**config.mk**
```make
export PLATFORM = ihp-sg13g2
export DESIGN_NAME = mul_err_stage
export DESIGN_NICKNAME = d
export VERILOG_FILES = /design/src/rtl/mul_chk_pkg.sv /design/src/rtl/mul_err_stage.sv
export SDC_FILE = /design/constraint.sdc
export NUM_CORES = 1
export LEC_CHECK = 0
export ABC_CLOCK_PERIOD_IN_PS = 2000
export BUFFER_PORTS_ARGS = -buffer_cell sg13g2_buf_2
export CAP_MARGIN = 20
export CORE_MARGIN = 20
export CORE_UTILIZATION = 28
export CTS_BUF_LIST = sg13g2_buf_16
export CTS_CLUSTER_DIAMETER = 40
export DETAILED_ROUTE_END_ITERATION = 10
export PLACE_DENSITY = 0.42
export SETUP_SLACK_MARGIN = 0.1
export SLEW_MARGIN = 10
export SYNTH_ARGS = -nofsm -noshare
export SYNTH_HDL_FRONTEND = slang
export SYNTH_SLANG_ARGS = --single-unit
```
**constraint.sdc**
```tcl
create_clock -name clk -period 2 [get_ports clk]
set_input_delay 0 -clock clk [delete_from_list [all_inputs] [get_ports clk]]
set_output_delay 0 -clock clk [all_outputs]
set_load 0.02 [all_outputs]
```
**src/rtl/mul_chk_pkg.sv**
```systemverilog
// Shared types and helpers for the approximate-multiplier sweep checker.
package mul_chk_pkg;

  typedef enum logic [1:0] {
    IDLE  = 2'd0,
    SWEEP = 2'd1,
    DRAIN = 2'd2,
    DONE  = 2'd3
  } state_t;

  function automatic logic [31:0] abs_diff(input logic [31:0] a, input logic [31:0] b);
    return (a > b) ? (a - b) : (b - a);
  endfunction

endpackage

```
**src/rtl/mul_err_stage.sv**
```systemverilog
// Second pipeline stage: exact product, absolute error against the approximate
// result, and running worst-case / violation statistics.
module mul_err_stage
  import mul_chk_pkg::*;
#(
  parameter int IN_W  = 4,
  parameter int OUT_W = 4,
  parameter int ET    = 8
) (
  input  logic             clk,
  input  logic             rst,
  input  logic             clr,
  input  logic             valid,
  input  logic [IN_W-1:0]  vec,
  input  logic [OUT_W-1:0] approx,
  output logic [OUT_W:0]   max_err,
  output logic [IN_W:0]    viol_cnt,
  output logic [IN_W-1:0]  first_viol_vec
);

  localparam int HW = IN_W / 2;

  logic [HW-1:0]      op_a;
  logic [IN_W-HW-1:0] op_b;
  logic [OUT_W-1:0]   exact;
  logic [OUT_W:0]     err;
  logic               viol;
  logic               seen_viol;

  // Product is formed directly at OUT_W bits so truncation matches the netlist width.
  always_comb begin
    op_a  = vec[HW-1:0];
    op_b  = vec[IN_W-1:HW];
    exact = OUT_W'(op_a) * OUT_W'(op_b);
    err   = (OUT_W+1)'(abs_diff(32'(exact), 32'(approx)));
    viol  = 32'(err) > 32'(ET);
  end

  always_ff @(posedge clk) begin
    if (rst || clr) begin
      max_err        <= '0;
      viol_cnt       <= '0;
      first_viol_vec <= '0;
      seen_viol      <= 1'b0;
    end else if (valid) begin
      if (err > max_err) max_err <= err;
      if (viol) begin
        viol_cnt <= viol_cnt + 1'b1;
        if (!seen_viol) begin
          first_viol_vec <= vec;
          seen_viol      <= 1'b1;
        end
      end
    end
  end

endmodule

```
# [After elaboration in Yosys (flattened, before gate mapping)]
# Cells that the tools add are included.
[word_totals] wordCells=17 regBits=15 output_inout_bits=14
[op_classes] n_mul=1 bitwise_logic=1 n_lt_le_gt_ge=3 n_addsub=3 n_reduce_logical=4 n_mux=1
[ops] cell="4-bit by 4-bit subtractor with 5-bit output" n=2
[ops] cell="5-bit by 1-bit adder with 5-bit output, second input constant" n=1
[ops] cell="5-bit by 4-bit > comparator with 1-bit output, second input constant" n=1
[ops] cell="5-bit > comparator" n=1
[ops] cell="5-bit 2-to-1 mux" n=1
[ops] cell="4-bit > comparator" n=1
[ops] cell="2-bit by 2-bit multiplier with 4-bit output" n=1
[ops] cell="2-bit AND reduction" n=2
[ops] cell="3-bit AND reduction" n=1
[ops] cell="1-bit logical OR" n=1
[ops] cell="1-bit inverter" n=1

# [Depth between registers and ports, before layout]
# Gate-level depths: netlist of the first run.
[logic_depth] depth_word=5 ltp_mapped=12 ltp_nobuf=9

# [Worst setup path after synthesis of the first run]
# No wires, ideal clock.
[synth_timing] path_type="input to register" startpoint="input vec[3]" endpoint="register max_err[1]" setup_time_ps=122 arrival_time_ps=1371 path_buffers=3 path_stages=12 path_slack_ps=507 cell_sequence="buf_8 -> and2_1 -> buf_4 -> and2_1 -> or3_1 -> buf_8 -> a22oi_1 -> mux2_2 -> a21o_1 -> nand3_1 -> and4_2 -> mux2_1"
[synth_between] elab_chain_cells=5 word_cells_on_any_way=7 cone_classes="2 x add/sub; 1 x mul; 2 x order compare; 1 x mux; 1 x reduce/logical"
[synth_rtl] element="start: declaration" line_no="mul_err_stage.sv:14" text="input logic [IN_W-1:0] vec,"
[synth_rtl] element="2-bit by 2-bit multiplier with 4-bit output (*)" line_no="mul_err_stage.sv:34" text="exact = OUT_W'(op_a) * OUT_W'(op_b);"
[synth_rtl] element="4-bit by 4-bit subtractor with 5-bit output / 4-bit > comparator (equally long branches)" line_no="mul_chk_pkg.sv:12" text="return (a > b) ? (a - b) : (b - a);"
[synth_rtl] element="5-bit 2-to-1 mux (*)" line_no="mul_chk_pkg.sv:12"
[synth_rtl] element="5-bit > comparator" line_no="mul_err_stage.sv:46" text="if (err > max_err) max_err <= err;"
[synth_rtl] element="2-bit AND reduction (no source line)"
[synth_rtl] element="end signal: assignment" line_no="mul_err_stage.sv:46"
[synth_rtl] element="end: declaration" line_no="mul_err_stage.sv:16" text="output logic [OUT_W:0] max_err,"
# Mark *: on every way between the ends. The rest lies on a longest branch, timed or not.
# A chain may end at the register's enable or synchronous reset.

# [Worst setup path in the final report of the first run]
[layout_timing] startpoint="input vec[0]" endpoint="register max_err[0]"
# The elaborated chain is that of the path after synthesis.

==> flow_metrics.env, run 1 <==
export IMPL_max_vdd_ir_drop_mv=3.10
export IMPL_cts_hold_buf=0
export IMPL_synth_commonest_cells="nor2_1, dfrbpq_1, nand2_1, xnor2_1"
export IMPL_drive_gt1_share_pct=15.5
export IMPL_p_leak_nw=367
export IMPL_h_tree_depth=1
export IMPL_die_w_um=136
export IMPL_switchingPower_mw=0.177
export IMPL_ys_flop_type="dfrbpq_1"
export IMPL_pwr_share_seq_pct=46.2
export IMPL_core_um2=8670
export IMPL_dpl_cell_area_um2=2740
export IMPL_period_share_pct=79.7
export IMPL_grt_max_degree=9
export IMPL_p_total_mw=0.853
export IMPL_synth_distinct_cells=33
export IMPL_drc=0
export IMPL_period_needed_ps=1590
export IMPL_fmax_mhz=627
export IMPL_drtIter0Drc=67
export IMPL_syn_inst=193
export IMPL_syn_area_per_cell_um2=13.4
export IMPL_start_util_pct=29.8
export IMPL_synth_top_area_share_pct=26.6
export IMPL_drv_fanout=0
export IMPL_cts_resized_gates=0
export IMPL_yosysSeqAreaShare_pct=26.6
export IMPL_final_area_um2=2870
export IMPL_intPower_mw=0.675
export IMPL_rsz0062_at_grt="false"
export IMPL_pwr_share_clk_pct=34.9
export IMPL_drtAntennaViolNets=0
export IMPL_grt_overflow_total=0
export IMPL_slew_viol_final=0
export IMPL_synth_warnings=1
export IMPL_wire_per_inst_um=21.5
export IMPL_finalNetCount=246
export IMPL_viasPerCell=5.79
export IMPL_hold_viol_final=0
export IMPL_cp_required_ps=2010
export IMPL_fin_setup_tns_ps=0
export IMPL_crit_type="in2reg"
export IMPL_cts_max_path_buffers=2
export IMPL_drv_cap=0
export IMPL_end_kind="flop"
export IMPL_yosysMostFrequentCell="nor2_1"
export IMPL_antenna_found_initial=0
export IMPL_cts_num_sinks=14
export IMPL_ys_ff_latch=14
export IMPL_maxSlewHeadroom_pct=87.7
export IMPL_critPathLaunchType="primary input"
export IMPL_taps=0
export IMPL_root_buffer="buf_16"
export IMPL_finalSetupViolations=0
export IMPL_status="complete, no violations"
export IMPL_dr_pass1_iters=4
export IMPL_globalRouteTotalUtil_pct=3.92
export IMPL_port_buffers=24
export IMPL_cts_setup_buffers=0
export IMPL_swShare_pct=20.7
export IMPL_dp_hpwl_um=4180
export IMPL_area_growth_syn_to_layout_pct=11.2
export IMPL_yosysTopAreaCell="dfrbpq_1"
export IMPL_cp_arrival_ps=1600
export IMPL_die_h_um=136
export IMPL_cts_tree="done"
export IMPL_synth_area_um2=2580
export IMPL_worst_pin_slew_ps=309
export IMPL_row_count=24
export IMPL_n_antenna_cell=0
export IMPL_io_pins=26
export IMPL_hp_class="in2reg"
export IMPL_path_clk_slew_ps=20
export IMPL_place_congestion=0.479
export IMPL_routed_wl_um=4990
export IMPL_clock_latency_ps=120
export IMPL_crit_path_max_fanout=8
export IMPL_grt_pass1_wl_um=8430
export IMPL_grt_pass1_vias=1439
export IMPL_numCtsBuffers=3
export IMPL_fin_skew_ps=1.83
export IMPL_p_per_area_nw_per_um2=297
export IMPL_yosys_top_cells_area="dfrbpq_1, buf_8, xnor2_1"
export IMPL_pwr_share_comb_pct=18.9
export IMPL_final_util_pct=33.1
export IMPL_num_vias=1343
export IMPL_design_die_area_um2=18500
layout make-up:
type,instances,area [um^2]
fillers,607,5790
clock buffers,3,136
repair buffers,37,314
multi-input cells,152,1570
flip-flops and latches,14,686
tie cells,15,109
inverters,11,59.9
worst paths after layout:
kind / startpoint / endpoint / slack [ps] / cells after the start
min: valid / max_err[3] / 100 / 3
max: vec[0] / max_err[0] / 410 / 11
min reg2reg: first_viol_vec[0] / first_viol_vec[0] / 310 / 2
max reg2reg: max_err[1] / max_err[0] / 840 / 8
through the flow:
| stage | instances | setup WS (ps) | hold WS, ps |
|---|---|---|---|
| after CTS | 232 | 411 | 98.2 |
| after global placement | 229 | 272 | 227 |
| final | 232 | 406 | 98.1 |
| after detailed placement | 229 | 282 | 231 |
| after floorplan | 206 | 507 | 125 |
| after global routing | 232 | 247 | 111 |
power by group through the flow:
stage / logic (mW) / registers (mW) / clock network [mW]
6_report: 0.161 / 0.394 / 0.298
3_3_place_gp: 0.164 / 0.397 / 0
5_1_grt: 0.181 / 0.395 / 0.314
2_1_floorplan: 0.134 / 0.400 / 0
4_1_cts: 0.161 / 0.394 / 0.303
3_5_place_dp: 0.161 / 0.397 / 0
kinds of logic (layout without fill, tap and decap cells):
kind of cell	count (synthesis)	in the layout	synth area share, %
other	2	15	0.562
XOR/XNOR	13	13	7.31
AND/OR/NAND/NOR	96	96	33.9
multiplexers	5	5	3.58
AO/OA/AOI/OAI	38	38	15.9
buffers and inverters	25	51	12.2
flip-flops	14	14	26.6
sequential cells by signal, indices dropped and copies added (netlist names):
name            cells
viol_cnt            5
first_viol_vec      4
max_err             4
seen_viol           1
layout by cell type, fill, tap and decap left out, drive strengths merged, types with 2 or more instances in the layout:
| cell | count |
|---|---|
| nand2 | 16 |
| or2 | 2 |
| buf | 40 |
| or4 | 2 |
| a21oi | 11 |
| inv | 11 |
| xnor2 | 12 |
| nor4 | 5 |
| a221oi | 8 |
| nand3 | 10 |
| a22oi | 5 |
| nor2 | 23 |
| nand4 | 4 |
| nand2b | 10 |
| o21ai | 10 |
| or3 | 2 |
| and2 | 11 |
| dfrbpq | 14 |
| a21o | 4 |
| tiehi | 14 |
| nor2b | 2 |
| mux2 | 5 |
| nor3 | 7 |
worst max-delay path: stages:
cell	delay, ps
buf_2	90
buf_2	120
nor2b_1	70
a221oi_1	110
or4_2	270
a22oi_1	190
mux2_2	230
a21o_1	120
nand3_1	50
and4_2	200
mux2_1	160
metal layers:
layer	track usage (%)	share of wire [%]	vias up	wire length (um)
Metal2	9.59	54	593	2690
Metal4	0	0.90	0	45
Metal3	6.44	45	8	2250
Metal1	-	-	742	-
Metal5	0	0	-	0
(Power assumes the default switching activity.)
==> run 2: changes to the inputs <==
ABC_CLOCK_PERIOD_IN_PS = 1600   (was 2000)
clock period = 1.6 ns   (was 2 ns; I/O delays follow)
==> flow_metrics.env, run 2 (same netlist as run 1, synthesis figures left out) <==
export IMPL_drc=0
export IMPL_preCtsSetupSlack_ps=-80.3
export IMPL_antenna_found_initial=0
export IMPL_dr_pass1_iters=4
export IMPL_row_count=24
export IMPL_grt_pass1_vias=1549
export IMPL_cts_max_path_buffers=2
export IMPL_grt_overflow_total=0
export IMPL_drive_gt1_share_pct=16.9
export IMPL_hp_class="in2reg"
export IMPL_maxSlewHeadroom_pct=87.5
export IMPL_hold_viol_final=0
export IMPL_viasPerCell=5.36
export IMPL_drtAntennaViolNets=0
export IMPL_period_needed_ps=1460
export IMPL_dp_hpwl_um=4210
export IMPL_cts_num_sinks=14
export IMPL_fin_setup_tns_ps=0
export IMPL_finalSetupViolations=0
export IMPL_drtIter0Drc=87
export IMPL_rr_worst_depth=8
export IMPL_design_die_area_um2=18500
export IMPL_largest_reg_flops=5
export IMPL_fin_cells=261
export IMPL_end_kind="flop"
export IMPL_worst_pin_slew_ps=313
export IMPL_r2r_end="max_err[0]"
export IMPL_slew_viol_final=0
export IMPL_cp_required_ps=1600
export IMPL_period_share_pct=91.2
export IMPL_crit_path_end="max_err[0]"
export IMPL_dpl_cell_area_um2=2880
export IMPL_cp_arrival_ps=1460
export IMPL_start_util_pct=29.8
export IMPL_cts_tree="done"
export IMPL_grt_pass1_wl_um=8490
export IMPL_taps=0
export IMPL_fin_skew_ps=0.991
export IMPL_area_growth_syn_to_layout_pct=25.0
export IMPL_num_vias=1398
export IMPL_reg2reg_slack_ps=470
export IMPL_die_w_um=136
export IMPL_numCtsBuffers=3
export IMPL_core_um2=8670
export IMPL_layout_commonest_cell="buf_1"
export IMPL_globalRouteTotalUtil_pct=3.91
export IMPL_p_per_area_nw_per_um2=343
export IMPL_critPathLaunchType="primary input"
export IMPL_n_antenna_cell=0
export IMPL_top_register="viol_cnt"
export IMPL_hold_ws_ps=92.9
export IMPL_path_clk_slew_ps=20
export IMPL_final_area_um2=3230
export IMPL_port_buffers=24
export IMPL_die_h_um=136
export IMPL_fmax_mhz=686
export IMPL_multi_input_comb_area_um2=1580
export IMPL_h_tree_depth=1
export IMPL_routed_wl_um=5170
export IMPL_rsz0062_at_grt="true"
export IMPL_fillers=598
export IMPL_seqCellArea_um2=686
export IMPL_finalNetCount=275
export IMPL_p_leak_nw=350
export IMPL_place_congestion=0.472
export IMPL_status="complete, no violations"
export IMPL_grt_max_degree=9
export IMPL_fin_ws_ps=141
export IMPL_io_pins=26
export IMPL_drv_cap=0
export IMPL_max_vdd_ir_drop_mv=3.52
export IMPL_crit_path_max_fanout=5
export IMPL_crit_start="vec[3]"
export IMPL_drv_fanout=0
export IMPL_crit_type="in2reg"
export IMPL_r2r_start="max_err[1]"
export IMPL_clock_latency_ps=120
export IMPL_wire_per_inst_um=19.8
export IMPL_root_buffer="buf_16"
export IMPL_mostFrequentLayoutCells="buf_1, buf_2, nor2_1"
export IMPL_dp_cells=249
export IMPL_biggestRegsByFlops="viol_cnt x5, first_viol_vec x4, max_err x4"
export IMPL_min_from="valid"
## run 2: changes by cell type in the layout (fill, tap and decap cells not counted), sizes merged
cell and delta:
buf +29
## run 2: final cells by class
| type | count | share of cell area, % |
|---|---|---|
| Inverter | 11 | 1.85 |
| Clock buffer | 3 | 4.22 |
| Tie cell | 15 | 3.37 |
| Timing Repair Buffer | 66 | 20.3 |
| Multi-Input combinational cell | 152 | 49.0 |
| Sequential cell | 14 | 21.2 |
## run 2: timing repair
item                       in CTS  in global routing
pin swaps                       1                 16
hold buffers                    0                  0
setup buffers                   2                  7
gates resized for setup         0                 18
setup endpoints to repair       2                 11
## run 2: layer usage
metal | vias to the layer above | track usage [%] | part of all wire (%) | routed length (um)
Metal5 | - | 0 | 0 | 0
Metal2 | 587 | 9.12 | 54 | 2790
Metal3 | 8 | 6.78 | 45 | 2350
Metal1 | 803 | - | - | -
Metal4 | 0 | 0 | 0.58 | 30
## run 2: power by group
| part | switching, mW | internal [mW] |
|---|---|---|
| Sequential | 0.00502 | 0.488 |
| Clock | 0.0953 | 0.273 |
| Combinational | 0.126 | 0.119 |
## run 2: how the worst min path moves through the flow
stage	end	slack [ps]	depth (start not counted)
floorplan	max_err[3]	130	2
global placement	max_err[3]	230	3
finish	max_err[3]	90	3
CTS	max_err[3]	90	3
detailed placement	max_err[3]	220	3
global route	max_err[3]	120	3
## run 2: worst max-delay path: stages
cell	delay, ps
buf_16	60
xnor2_1	90
a221oi_1	140
or4_2	270
a22oi_1	90
buf_2	110
mux2_2	180
a21o_1	120
nand3_1	40
and4_2	200
mux2_1	160
## run 2: per-stage QoR
step	total power, mW	util (%)
after floorplan	0.667	-
after global placement	0.717	33.3
after detailed placement	0.714	33.3
after CTS	1.09	35.0
after global routing	1.16	37.2
final	1.11	37.2
==> run 3: changes to the inputs <==
RECOVER_POWER = 100   (was default)
SLEW_MARGIN = 40   (was 10)
==> flow_metrics.env, run 3 (same netlist as run 1, synthesis figures left out) <==
export IMPL_status="complete, no violations"
export IMPL_finalNetCount=275
export IMPL_rr_worst_depth=8
export IMPL_cp_required_ps=1600
export IMPL_p_leak_nw=349
export IMPL_wl_metal3_um=2370
export IMPL_h_tree_depth=1
export IMPL_cts_max_path_buffers=2
export IMPL_fin_skew_ps=0.910
export IMPL_grt_max_degree=9
export IMPL_routed_wl_um=5150
export IMPL_p_total_mw=1.10
export IMPL_top_register="viol_cnt"
export IMPL_maxSlewHeadroom_pct=87.5
export IMPL_grt_pass1_wl_um=8490
export IMPL_critPathLaunchType="primary input"
export IMPL_largest_reg_flops=5
export IMPL_die_h_um=136
export IMPL_crit_path_end="max_err[0]"
export IMPL_period_share_pct=91.0
export IMPL_hold_viol_final=0
export IMPL_hold_ws_ps=92.5
export IMPL_globalRouteTotalUtil_pct=3.91
export IMPL_mostFrequentLayoutCells="buf_1, nor2_1, nand2_1, dfrbpq_1, tiehi"
export IMPL_end_kind="flop"
export IMPL_preCtsSetupSlack_ps=-80.3
export IMPL_core_um2=8670
export IMPL_dp_hpwl_um=4210
export IMPL_r2r_end="max_err[0]"
export IMPL_metal2_length_um=2760
export IMPL_drive_gt1_share_pct=11.1
export IMPL_drv_cap=0
export IMPL_worst_pin_slew_ps=314
export IMPL_crit_start="vec[3]"
export IMPL_path_clk_slew_ps=20
export IMPL_slew_viol_final=0
export IMPL_biggestRegsByFlops="viol_cnt x5, first_viol_vec x4, max_err x4"
export IMPL_num_vias=1418
export IMPL_viasPerCell=5.43
export IMPL_fin_cells=261
export IMPL_drtAntennaViolNets=0
export IMPL_port_buffers=24
export IMPL_rsz0062_at_grt="true"
export IMPL_finalSetupViolations=0
export IMPL_drv_fanout=0
export IMPL_wl_metal4_um=28
export IMPL_fillers=606
export IMPL_crit_type="in2reg"
export IMPL_fmax_mhz=687
export IMPL_dp_cells=249
export IMPL_taps=0
export IMPL_max_vdd_ir_drop_mv=7.84
export IMPL_crit_path_max_fanout=5
export IMPL_min_from="valid"
export IMPL_place_congestion=0.472
export IMPL_wire_per_inst_um=19.7
export IMPL_root_buffer="buf_16"
export IMPL_p_per_area_nw_per_um2=345
export IMPL_cts_tree="done"
export IMPL_r2r_start="max_err[1]"
export IMPL_io_pins=26
export IMPL_fin_setup_tns_ps=0
export IMPL_reg2reg_slack_ps=470
export IMPL_layout_commonest_cell="buf_1"
export IMPL_antenna_found_initial=0
export IMPL_area_growth_syn_to_layout_pct=24.0
export IMPL_start_util_pct=29.8
export IMPL_n_antenna_cell=0
export IMPL_drc=0
export IMPL_die_w_um=136
export IMPL_hp_class="in2reg"
export IMPL_period_needed_ps=1460
export IMPL_numCtsBuffers=3
export IMPL_clock_latency_ps=120
export IMPL_design_die_area_um2=18500
export IMPL_cp_arrival_ps=1460
export IMPL_grt_pass1_vias=1549
export IMPL_row_count=24
export IMPL_drtIter0Drc=82
export IMPL_dr_pass1_iters=4
export IMPL_cts_num_sinks=14
export IMPL_grt_overflow_total=0
export IMPL_fin_ws_ps=145
export IMPL_cts_hold_buf=0
==> run 3: cell types whose count changed in the layout (fill, tap and decap cells not counted) <==
cell | before | now
buf_1 | 36 | 51
buf_2 | 24 | 9
==> run 3: through the flow <==
stage | util [%] | cell area (um^2)
after detailed placement | 33.3 | 2880
after global placement | 33.3 | 2880
after CTS | 35.0 | 3040
final | 36.9 | 3200
after floorplan | - | 2680
after global routing | 36.9 | 3200
==> run 3: cell type report <==
type                    instances  area [um^2]  area share, %
repair buffers                 66          628           19.6
inverters                      11         59.9           1.87
tie cells                      15          109           3.40
clock buffers                   3          136           4.25
flip-flops and latches         14          686           21.4
multi-input cells             152         1580           49.4
==> run 3: critical path, cell delays in order <==
cell,delay [ps]
buf_16,60
xnor2_1,90
a221oi_1,140
or4_2,270
a22oi_1,90
buf_2,110
mux2_2,180
a21o_1,120
nand3_1,40
and4_2,200
mux2_1,160
==> run 3: repair_timing <==
action | 4_1_cts | 5_1_grt
gates resized for setup | 0 | 18
setup endpoints to repair | 2 | 11
pin swaps | 1 | 16
setup buffers | 2 | 7
==> run 3: worst min-delay path by stage <==
stage	endpoint	slack [ps]	cells past startpoint
2_1_floorplan	max_err[3]	130	2
3_3_place_gp	max_err[3]	230	3
3_5_place_dp	max_err[3]	220	3
4_1_cts	max_err[3]	90	3
5_1_grt	max_err[3]	120	3
6_report	max_err[3]	90	3
==> run 3: where the power goes <==
| group | switching, mW | internal, mW |
|---|---|---|
| logic | 0.126 | 0.116 |
| registers | 0.00485 | 0.488 |
| clock network | 0.0956 | 0.273 |
| total | 0.226 | 0.876 |
==> run 3: per-layer routing <==
layer   vias up  track usage [%]  part of all wire [%]
Metal4        0                0                  0.54
Metal2      604             9.12                    54
Metal3       11             6.78                    46
Metal1      803                -                     -
Metal5        -                0                     0
